## src/rtl/conv_result_reader.sv

```systemverilog
// Streams the convolution engine's result BRAM out on a valid/ready port once conv_done rises,
// through a 2-entry skid FIFO, while accumulating a wrapping checksum of the delivered words.
module conv_result_reader #(
   parameter int DATA_W    = 16,
   parameter int ADDR_W    = 10,
   parameter int RES_DEPTH = 900,
   parameter int SUM_W     = 32
) (
   input  logic              clk,
   input  logic              rst,
   input  logic              conv_done,
   output logic              bram_en,
   output logic [ADDR_W-1:0] bram_addr,
   input  logic [DATA_W-1:0] bram_dout,
   output logic              m_valid,
   input  logic              m_ready,
   output logic [DATA_W-1:0] m_data,
   output logic              m_last,
   output logic              rd_busy,
   output logic              rd_done,
   output logic [SUM_W-1:0]  checksum
);

   localparam int CNT_W = ADDR_W + 1;
   localparam logic [CNT_W-1:0] LAST_IDX = CNT_W'(RES_DEPTH - 1);

   typedef enum logic [1:0] {IDLE, READ, DRAIN, DONE} state_t;

   state_t            state;
   logic              conv_done_q;
   logic              trig;
   logic              inflight;
   logic              pop;
   logic              issue;
   logic [CNT_W-1:0]  rd_cnt;
   logic [CNT_W-1:0]  beat_cnt;
   logic [ADDR_W-1:0] addr_hold;
   logic [DATA_W-1:0] fifo_mem [2];
   logic              wr_ptr;
   logic              rd_ptr;
   logic [1:0]        fifo_count;
   logic [2:0]        occ_nxt;

   function automatic logic [SUM_W-1:0] sum_wrap(input logic [SUM_W-1:0] acc,
                                                 input logic [DATA_W-1:0] word);
      return acc + SUM_W'(word);
   endfunction

   assign trig    = conv_done && !conv_done_q && (state == IDLE || state == DONE);
   assign m_valid = (fifo_count != 2'd0);
   assign pop     = m_valid && m_ready;
   assign m_data  = m_valid ? fifo_mem[rd_ptr] : '0;
   assign m_last  = m_valid && (beat_cnt == LAST_IDX);

   // Occupancy seen by the next read: a beat leaving this cycle frees its slot, so a
   // continuously ready sink sustains one read per cycle without overflowing the FIFO.
   assign occ_nxt   = {1'b0, fifo_count} + {2'b00, inflight} - {2'b00, pop};
   assign issue     = (state == READ) && (occ_nxt < 3'd2);
   assign bram_en   = issue;
   assign bram_addr = issue ? rd_cnt[ADDR_W-1:0] : addr_hold;

   always_ff @(posedge clk) begin
      if (inflight) fifo_mem[wr_ptr] <= bram_dout;
   end

   always_ff @(posedge clk or posedge rst) begin
      if (rst) begin
         state       <= IDLE;
         conv_done_q <= 1'b1;
         inflight    <= 1'b0;
         rd_cnt      <= '0;
         beat_cnt    <= '0;
         addr_hold   <= '0;
         wr_ptr      <= 1'b0;
         rd_ptr      <= 1'b0;
         fifo_count  <= 2'd0;
         checksum    <= '0;
         rd_busy     <= 1'b0;
         rd_done     <= 1'b0;
      end else begin
         conv_done_q <= conv_done;
         inflight    <= issue;
         fifo_count  <= fifo_count + {1'b0, inflight} - {1'b0, pop};
         if (inflight) wr_ptr <= ~wr_ptr;
         if (issue) begin
            rd_cnt    <= rd_cnt + 1'b1;
            addr_hold <= rd_cnt[ADDR_W-1:0];
         end
         if (pop) begin
            rd_ptr   <= ~rd_ptr;
            checksum <= sum_wrap(checksum, m_data);
            beat_cnt <= beat_cnt + 1'b1;
         end
         case (state)
            IDLE, DONE: begin
               if (trig) begin
                  state    <= READ;
                  rd_cnt   <= '0;
                  beat_cnt <= '0;
                  checksum <= '0;
                  rd_done  <= 1'b0;
                  rd_busy  <= 1'b1;
               end
            end
            READ: begin
               if (issue && rd_cnt == LAST_IDX) state <= DRAIN;
            end
            DRAIN: begin
               if (pop && beat_cnt == LAST_IDX) begin
                  state   <= DONE;
                  rd_busy <= 1'b0;
                  rd_done <= 1'b1;
               end
            end
            default: state <= IDLE;
         endcase
      end
   end

endmodule

```

## config.mk

```make
export PLATFORM = ihp-sg13g2
export DESIGN_NAME = conv_result_reader
export DESIGN_NICKNAME = d
export VERILOG_FILES = /design/src/rtl/conv_result_reader.sv
export SDC_FILE = /design/constraint.sdc
export NUM_CORES = 1
export LEC_CHECK = 0
export BUFFER_PORTS_ARGS = -buffer_cell sg13g2_buf_1
export CORE_ASPECT_RATIO = 0.75
export CORE_MARGIN = 25
export CORE_UTILIZATION = 63
export DETAILED_ROUTE_END_ITERATION = 10
export GPL_TIMING_DRIVEN = 0
export PLACE_DENSITY = 0.95
export RECOVER_POWER = 25
export SETUP_SLACK_MARGIN = 0.5
export SYNTH_ARGS = -nofsm -noshare
export SYNTH_HDL_FRONTEND = slang
export SYNTH_SLANG_ARGS = --single-unit
```

## constraint.sdc

```tcl
create_clock -name clk -period 4.3 [get_ports clk]
set_input_delay 0.215 -clock clk [delete_from_list [all_inputs] [get_ports clk]]
set_output_delay 0.215 -clock clk [all_outputs]
set_load 0.005 [all_outputs]
```

==> summary.md, run 1 <==
| Metric | Value |
|---|---|
| DPL Wire Length | 17100 um |
| Sw Ratio | 30.4% |
| Number of global-route vias before repair | 4961 |
| Yosys top cell by area | dfrbpq_1 |
| H-tree levels | 4 |
| Core area | 0.0163 mm2 |
| WL final | 22000 um |
| Crit path arrival time | 3.04 ns |
| Placer Congestion | 0.519 |
| Final hold violation count | 0 |
| # hold bufs at CTS | 0 |
| Pins over their fanout limit | 1 |
| Max stage delay cell, worst path | buf_1 |
| Int Pwr | 3220 uW |
| Metal2 WL | 11200 um |
| GRT Residual Overflow | 0 |
| Crit end category | flop |
| Hold endpoint | conv_done_q |
| Syn Area/Cell | 17.4 um2 |
| Crit path time final | 2.86 ns |
| Worst-Skew Late Latency | 0.30 ns |
| Largest net degree at the start of global routing | 17 |
| Num ports | 83 |
| Num tapcells | 0 |
| Die height | 162 um |
| Root buf cell | buf_8 |
| Fin crit share | 66.4% |
| Final cell count without fillers | 775 |
| R2R Setup Slk | 1.44 ns |
| CP cell instances | buf_16, buf_1, buf_16, buf_1, nand2_1, a21oi_2, buf_1, xor2_1, nand3b_1, or2_1, a21oi_1, a21o_1, buf_4, o21ai_1, nor3_1, mux2_1 |
| Port bufs | 82 |
| Hold path depth | 2 |
| Most Frequent Cell on Critical Path | buf_1 |
| N_diodes | 0 |
| Dpl cells | 752 |
| Postcts setup bufs | 0 |
| Seq pwr share | 43.3% |
| Multi-input gate area | 0.00480 mm2 |
| Synthesis-stage register bit count | 106 |
| Layout net count | 791 |
| Metal3 Wirelength | 9580 um |
| Cell count after synthesis | 607 |
| Status | complete, but fails checks |
| Clock power share | 18.3% |
| Final ANT Viol Nets | 0 |
| Final setup TNS | 0 ns |
| Die area | 0.0323 mm2 |
| Combinational power share | 38.3% |
| Synth top cells by count | dfrbpq_1, nor2_1, mux2_1 |
| PwrDens | 373 mW/mm2 |
| Post_cts resized | 0 |
| Global Route Usage Sum | 9.32% |
| Initial antenna violation count | 0 |
| CP Max Fanout | 8 |
| CTS Buffer Depth | 2 |
| Hold Crit Start | conv_done |
| Syn Std Cell Area | 0.0105 mm2 |
| P&R area growth vs syn | 17.4% |
| Worst slew pin tran | 0.320 ns |
| RSZ-0062 raised after global routing | no |
| Fmax | 0.350 GHz |
| Failing checks | fanout limit |
| Critical path class | reg -> reg |
| Synth Warn # | 1 |
| Wirelength per Cell | 28.4 um |
| Fillers | 649 |
| Synth area leaders | dfrbpq_1, mux2_1, nor2_1, xnor2_1, xor2_1 |
| Iter 0 DRT Violations | 421 |
| Register area share after synthesis | 49.3% |
| Synth unique cells | 38 |
| Worst VDD drop | 5.60 mV |
| Vias per cell | 6.39 |
| Total CTS buffers | 17 |
| Most common cell in the netlist | dfrbpq_1 |
| Fraction of layout cells with a size suffix above 1 | 4.52% |
| Worst Path Buf+Inv | 6 |
| Sequential cell area | 0.00519 mm2 |
| Net load switching power | 1410 uW |
| Crit path max-delay family | buffers and inverters |
| Rows | 29 |
| Max incr delay on CP | 0.27 ns |
| TritonCTS Sinks | 106 |
| DRC errors left | 0 |
| Count of final setup violators | 0 |
| Area share of the leading cell type in the synthesized netlist | 49.3% |
| First-pass GRT wire length | 34100 um |
| WL Metal4 | 1230 um |
| Via count | 4956 |
| Slew headroom | 87.2% |
| Ys flop type | dfrbpq_1 |
| Max Cap Viol | 0 |
| Worst-case reg-to-reg path depth | 16 |
| Worst setup SP type | flop |
| Reg2reg start | rd_ptr |
| RR Endpoint | checksum[27] |
| Min-Delay Path Class | in -> reg |
| Clock Skew | 0.00385 ns |
| Leakage | 0.339 uW |
| Clk slew on worst S/H paths | 0.03 ns |
| First-pass iteration count of the detailed router | 4 |
| Die width | 199 um |
| Data required, critical path | 4.48 ns |
| Pins Over Slew Limit | 0 |
| Initial Utilization | 64.6% |
| CTS tree | done |
-- through the flow --
stage,power [uW],setup slack [ns],utilization [%],hold slack [ns],area [um2]
5_1_grt,4870,1.29,75.9,0.0557,12400
3_3_place_gp,3610,2.06,69.7,0.277,11400
4_1_cts,4620,1.50,75.9,0.0555,12400
6_report,4620,1.44,75.9,0.0730,12400
3_5_place_dp,3740,1.57,71.1,0.281,11600
2_1_floorplan,3220,2.43,-,0.266,10800
-- worst max path at each step --
stage / startpoint / to / slack, ns / cells past startpoint
after floorplan: rd_ptr / checksum[27] / 2.43 / 13
after global placement: rst / checksum[18] / 2.06 / 2
after detailed placement: rd_ptr / checksum[31] / 1.57 / 15
after CTS: rd_ptr / checksum[27] / 1.50 / 16
after global routing: rd_ptr / checksum[27] / 1.29 / 16
final: rd_ptr / checksum[27] / 1.44 / 16
-- worst register-to-register path: stages, from the launching register on --
cell	delay, ns
dfrbpq_1	0.23
buf_16	0.10
buf_1	0.27
buf_16	0.16
buf_1	0.21
nand2_1	0.14
a21oi_2	0.12
buf_1	0.19
xor2_1	0.14
nand3b_1	0.17
or2_1	0.17
a21oi_1	0.09
a21o_1	0.10
buf_4	0.12
o21ai_1	0.15
nor3_1	0.18
mux2_1	0.20
-- layout make-up --
type,instances,area share (%)
tie cells,32,1.88
inverters,29,1.33
flip-flops and latches,106,42.0
clock buffers,17,6.05
multi-input cells,434,38.7
repair buffers,114,6.68
clock inverters,6,0.264
plain buffers,37,3.09
-- layer usage --
metal   global-route usage (%)  share of wire (%)  vias up
Metal4                   0.193                5.6        0
Metal5                       0                  0        -
Metal1                       -                  -     2442
Metal2                    23.7                 51     2312
Metal3                    14.4                 44      202
-- cell families (layout without fill, tap and decap cells) --
kind of cell / after synthesis / count (layout) / share of synthesized area (%)
XOR/XNOR: 54 / 54 / 7.43
other: 1 / 32 / 0.0688
AND/OR/NAND/NOR: 244 / 244 / 20.5
buffers and inverters: 66 / 203 / 5.20
multiplexers: 58 / 58 / 10.0
AO/OA/AOI/OAI: 78 / 78 / 7.52
flip-flops: 106 / 106 / 49.3
-- cell usage in the layout, fill, tap and decap left out, types with 20 or more instances in the layout --
cell type  instances
buf_1            142
dfrbpq_1         106
nor2_1            75
mux2_1            57
nand2_1           43
inv_1             33
xnor2_1           32
tiehi             32
o21ai_1           30
a21oi_1           26
xor2_1            22
nand3_1           22
and2_1            20
-- registers in the layout, summed over array words and instances (netlist names), 2 cells and up --
name / cells
rd_cnt: 11
checksum: 32
fifo_mem: 32
beat_cnt: 11
fifo_count: 2
state: 2
addr_hold: 10
-- power groups by stage --
stage	logic, uW	registers, uW	clock network [uW]
2_1_floorplan	1250	1970	0
3_3_place_gp	1610	1990	0
3_5_place_dp	1730	2010	0
4_1_cts	1760	2000	859
5_1_grt	1950	2030	892
6_report	1770	2000	848
Note: power is estimated with default switching activity, not from simulation.
==> run 2: changes to the inputs <==
--- a/config.mk
+++ b/config.mk
@@ -8,10 +8,10 @@
 export BUFFER_PORTS_ARGS = -buffer_cell sg13g2_buf_1
 export CORE_ASPECT_RATIO = 0.75
 export CORE_MARGIN = 25
-export CORE_UTILIZATION = 63
+export CORE_UTILIZATION = 58
 export DETAILED_ROUTE_END_ITERATION = 10
 export GPL_TIMING_DRIVEN = 0
-export PLACE_DENSITY = 0.95
+export PLACE_DENSITY = 0.92
 export RECOVER_POWER = 25
 export SETUP_SLACK_MARGIN = 0.5
 export SYNTH_ARGS = -nofsm -noshare
==> constraint.sdc (replaced) <==
create_clock -name clk -period 2.7 [get_ports clk]
set_input_delay 0.135 -clock clk [delete_from_list [all_inputs] [get_ports clk]]
set_output_delay 0.135 -clock clk [all_outputs]
set_load 0.005 [all_outputs]
==> summary.md, run 2 (synthesis results as in run 1) <==
| Metric | Value |
|---|---|
| Number of global-route vias before repair | 4980 |
| Total CTS buffers | 17 |
| Global Route Usage Sum | 8.61% |
| Final design utilization | 72.1% |
| H-tree levels | 4 |
| DPL Wire Length | 17300 um |
| RSZ-0062 raised after global routing | yes |
| Pins Over Slew Limit | 0 |
| Rows | 30 |
| Die height | 167 um |
| Placer Congestion | 0.513 |
| Critical path class | reg -> reg |
| Num tapcells | 0 |
| Failing checks | fanout limit |
| WL final | 22300 um |
| CTS Buffer Depth | 2 |
| Iter 0 DRT Violations | 324 |
| Die width | 206 um |
| Min-Delay Path Class | in -> reg |
| Die area | 0.0343 mm2 |
| First-pass iteration count of the detailed router | 4 |
| R2R Setup Slk | 0.57 ns |
| Initial Utilization | 60.0% |
| Core area | 0.0176 mm2 |
| Fillers | 759 |
| Leakage | 0.399 uW |
| Pins over their fanout limit | 1 |
| P&R area growth vs syn | 20.3% |
| Via count | 4900 |
| GRT Residual Overflow | 0 |
| Sequential cell area | 0.00519 mm2 |
| Worst VDD drop | 8.97 mV |
| Worst setup SP type | flop |
| Fraction of layout cells with a size suffix above 1 | 7.91% |
| Most frequent cells in the layout | buf_1, dfrbpq_1, nor2_1, mux2_1, nand2_1 |
| DRC errors left | 0 |
| Data required, critical path | 2.88 ns |
| Clock Skew | 0.00886 ns |
| Hold path depth | 2 |
| Multi-input gate area | 0.00486 mm2 |
| Hold Crit Start | bram_dout[1] |
| Fin crit share | 78.7% |
| N_diodes | 0 |
| Largest net degree at the start of global routing | 17 |
| Commonest non-fill, non-tap cell in the layout | buf_1 |
| Slew headroom | 88.5% |
| PwrDens | 597 mW/mm2 |
| Final ANT Viol Nets | 0 |
| Crit path time final | 2.13 ns |
| Clk slew on worst S/H paths | 0.03 ns |
| Worst-Skew Late Latency | 0.30 ns |
| Root buf cell | buf_8 |
| TritonCTS Sinks | 106 |
| Initial antenna violation count | 0 |
| Crit end category | flop |
| Max Cap Viol | 0 |
| Worst slew pin tran | 0.289 ns |
| Vias per cell | 6.16 |
| Biggest regs | checksum: 32 flops, fifo_mem: 32 flops |
| Final hold violation count | 0 |
| Reg2reg start | fifo_count[1] |
| Final cell count without fillers | 796 |
| Worst-case reg-to-reg path depth | 16 |
| Hold endpoint | fifo_mem[1][1] |
| Layout net count | 812 |
| Wirelength per Cell | 28.1 um |
| RR Endpoint | checksum[28] |
| Status | complete, but fails checks |
| Port bufs | 82 |
| CTS tree | done |
| Dpl cells | 752 |
| First-pass GRT wire length | 34100 um |
| Fmax | 0.471 GHz |
| Num ports | 83 |
| Crit path arrival time | 2.31 ns |
| Count of final setup violators | 0 |
| CP Max Fanout | 8 |
## run 2: layer usage
layer / up-vias / routed length [um] / track usage, %
Metal4: 0 / 1030 / 0.114
Metal1: 2486 / - / -
Metal3: 198 / 9480 / 13.3
Metal5: - / 0 / 0
Metal2: 2216 / 11800 / 21.9
## run 2: critical path, cell delays in order (launching register included)
cell and delay, ns:
dfrbpq_1 0.23, nor2_2 0.10, inv_4 0.06, buf_8 0.08, buf_4 0.12, and2_1 0.10, buf_2 0.10, xor2_1 0.18
and4_1 0.19, o21ai_1 0.06, nand3_1 0.10, a21o_1 0.12, buf_4 0.11, o21ai_1 0.06, buf_2 0.11, nor3_2 0.10
mux2_1 0.17
## run 2: how the worst max path moves through the flow
stage,startpoint,endpoint,slack [ns]
floorplan,rd_ptr,checksum[27],0.83
global placement,rst,checksum[11],0.60
detailed placement,rd_ptr,checksum[28],-0.02
CTS,rd_ptr,checksum[28],0.50
global route,fifo_count[1],checksum[28],0.44
finish,fifo_count[1],checksum[28],0.57
## run 2: power by group
part	internal, uW	total [uW]	switching [uW]
logic	1440	3030	1580
clock network	893	1340	450
registers	2930	3190	268
total	5260	7560	2300
## run 2: repair_timing
action | in CTS | in global routing
setup buffers | 6 | 14
endpoints found under the setup margin | 27 | 24
cloned | 0 | 0
pin swaps | 5 | 10
gates resized for setup | 16 | 17
hold buffers | 1 | 0
endpoints found under the hold margin | 1 | 0
## run 2: final cells by class
class	instances	area share, %
flip-flops and latches	106	41.0
multi-input cells	434	38.3
repair buffers	135	8.33
clock buffers	17	5.91
plain buffers	37	3.05
tie cells	32	1.83
inverters	29	1.32
clock inverters	6	0.258
## run 2: stage by stage
step	worst slack, ns	hold WS (ns)	total power (uW)	cell area (um2)	TNS (ns)
2_1_floorplan	0.833	0.186	5130	10800	0
3_3_place_gp	0.597	0.280	5740	11400	0
3_5_place_dp	-0.0227	0.287	5960	11600	-0.0396
4_1_cts	0.502	0.0190	7410	12500	0
5_1_grt	0.444	0.0108	7970	12700	0
6_report	0.575	0.0396	7560	12700	0
==> run 3: changes to the inputs <==
--- a/config.mk
+++ b/config.mk
@@ -8,10 +8,10 @@
 export BUFFER_PORTS_ARGS = -buffer_cell sg13g2_buf_1
 export CORE_ASPECT_RATIO = 0.75
 export CORE_MARGIN = 25
-export CORE_UTILIZATION = 58
+export CORE_UTILIZATION = 53
 export DETAILED_ROUTE_END_ITERATION = 10
 export GPL_TIMING_DRIVEN = 0
-export PLACE_DENSITY = 0.92
+export PLACE_DENSITY = 0.89
 export RECOVER_POWER = 25
 export SETUP_SLACK_MARGIN = 0.5
 export SYNTH_ARGS = -nofsm -noshare
==> constraint.sdc (replaced) <==
create_clock -name clk -period 1.76 [get_ports clk]
set_input_delay 0.088 -clock clk [delete_from_list [all_inputs] [get_ports clk]]
set_output_delay 0.088 -clock clk [all_outputs]
set_load 0.005 [all_outputs]
==> summary.md, run 3 (synthesis results as in run 1) <==
| Metric | Value |
|---|---|
| Status | complete, but fails checks |
| Failing checks | fanout limit, setup timing |
| Pins over their fanout limit | 1 |
| Worst setup startpoint | rd_ptr |
| Crit path time final | 2.25 ns |
| Fmax | 0.444 GHz |
| Critical path class | reg -> reg |
| Combinational power share | 50.3% |
| Max stage delay cell, worst path | nand3_1 |
| Initial antenna violation count | 0 |
| Num tapcells | 0 |
| Data required, critical path | 1.94 ns |
| Commonest non-fill, non-tap cell in the layout | buf_1 |
| Worst slew pin tran | 0.242 ns |
| Total power draw | 14300 uW |
| Final ANT Viol Nets | 0 |
| Sw Ratio | 31.1% |
| CTS Buffer Depth | 2 |
| Fin crit share | 128% |
| Root buf cell | buf_8 |
| PwrDens | 949 mW/mm2 |
| Reg2reg start | rd_ptr |
| Setup slack at placement | -0.956 ns |
| CTS tree | done |
| Seq pwr share | 34.5% |
| R2R Setup Slk | -0.49 ns |
| RR Endpoint | checksum[14] |
| Worst-Skew Late Latency | 0.30 ns |
| Clock power share | 15.2% |
| Hold Crit Start | bram_dout[15] |
| Count of final setup violators | 28 |
| Worst VDD drop | 12.5 mV |
| CP Max Fanout | 8 |
| Die height | 172 um |
| TritonCTS Sinks | 106 |
| Max incr delay on CP | 0.21 ns |
| Rows | 31 |
| Number of global-route vias before repair | 5621 |
| Hold path depth | 2 |
| Total CTS buffers | 17 |
| Port bufs | 82 |
| H-tree levels | 4 |
| First-pass GRT wire length | 40300 um |
| RSZ-0062 raised after global routing | yes |
| Hold endpoint | fifo_mem[0][15] |
| Largest net degree at the start of global routing | 17 |
| Die area | 0.0366 mm2 |
| Leakage | 0.404 uW |
| P&R area growth vs syn | 43.2% |
| Final hold violation count | 0 |
| Placer Congestion | 0.526 |
| Wirelength per Cell | 31.6 um |
| GRT Residual Overflow | 0 |
| Fillers | 656 |
| Global Route Usage Sum | 9.66% |
| Initial Utilization | 55.5% |
| CP cell instances | buf_16, buf_16, buf_2, mux2_2, nand3_1, o21ai_1, a221oi_1, buf_1, buf_1, buf_2, a22oi_1, nor2_2, o21ai_1, and4_1, mux2_1 |
| N_diodes | 0 |
| Min-Delay Path Class | in -> reg |
| Pins Over Slew Limit | 0 |
| Worst setup margin | -0.492 ns |
| DPL Wire Length | 17700 um |
| Worst-case reg-to-reg path depth | 15 |
| Layout net count | 938 |
| Net load switching power | 4460 uW |
| Most frequent cells in the layout | buf_1, dfrbpq_1, nor2_1, buf_2, mux2_1 |
| First-pass iteration count of the detailed router | 5 |
| Die width | 213 um |
| Fraction of layout cells with a size suffix above 1 | 23.3% |
| Via count | 5990 |
| Crit path arrival time | 2.43 ns |
| Max Cap Viol | 0 |
| Slew headroom | 90.3% |
| Biggest regs | checksum: 32 flops, fifo_mem: 32 flops |
| Num ports | 83 |
| Multi-input gate area | 0.00507 mm2 |
| Iter 0 DRT Violations | 534 |
| Clk slew on worst S/H paths | 0.03 ns |
| Crit end category | flop |
| Int Pwr | 9870 uW |
| Clock Skew | 0.00700 ns |
| WL final | 29400 um |
| Sequential cell area | 0.00521 mm2 |
| Vias per cell | 6.43 |
| DRC errors left | 0 |
| Core area | 0.0190 mm2 |
| Worst setup SP type | flop |
run 3: per-layer routing:
layer,routed length [um],GRT usage (%),vias up
Metal5,57,0,-
Metal4,2700,0.576,12
Metal3,11500,14.0,399
Metal2,15100,25.5,2820
Metal1,-,-,2759
run 3: metrics by stage:
step,cells,hold slack [ns],area (um2),util (%),TNS (ns)
after floorplan,638,0.139,10900,-,-0.209
after global placement,720,0.236,11500,60.4,-4.31
after detailed placement,752,0.251,11700,61.6,-20.36
after CTS,888,0.00302,14200,74.6,-5.59
after global routing,931,0.0157,15100,79.4,-13.42
final,931,0.0238,15100,79.4,-9.91
run 3: timing repair:
item | in CTS | in global routing
resized for setup | 138 | 92
pin swaps | 83 | 80
hold buffers | 16 | 0
setup endpoints to repair | 109 | 102
setup buffers | 88 | 43
hold endpoints to repair | 29 | 0
run 3: worst max-delay path by stage:
stage,end,slack (ns)
6_report,checksum[14],-0.49
5_1_grt,checksum[11],-0.61
4_1_cts,checksum[27],-0.27
3_5_place_dp,checksum[27],-0.96
3_3_place_gp,checksum[29],-0.30
2_1_floorplan,checksum[27],-0.05
run 3: cell type report:
cell class	count	area share (%)
inverter	29	1.30
sequential	106	34.5
multi-input combinational	434	33.6
tie	32	1.54
buffer	37	3.69
clock buffer	26	5.39
timing repair buffer	261	19.8
clock inverter	6	0.216
run 3: power groups by stage:
stage          Combinational [uW]  Clock (uW)  Sequential, uW
2_1_floorplan                3160           0            4810
3_3_place_gp                 4050           0            4870
3_5_place_dp                 4350           0            4930
4_1_cts                      5750        2180            4900
5_1_grt                      7670        2290            5020
6_report                     7200        2180            4950
run 3: critical path, delay by kind of cell, from the launching register on:
family                 cells  cell delay [ns]
buffers and inverters      6             0.50
and+or+nand+nor            3             0.49
DFF                        1             0.20
AOI/OAI and AO/OA          4             0.59
muxes                      2             0.33
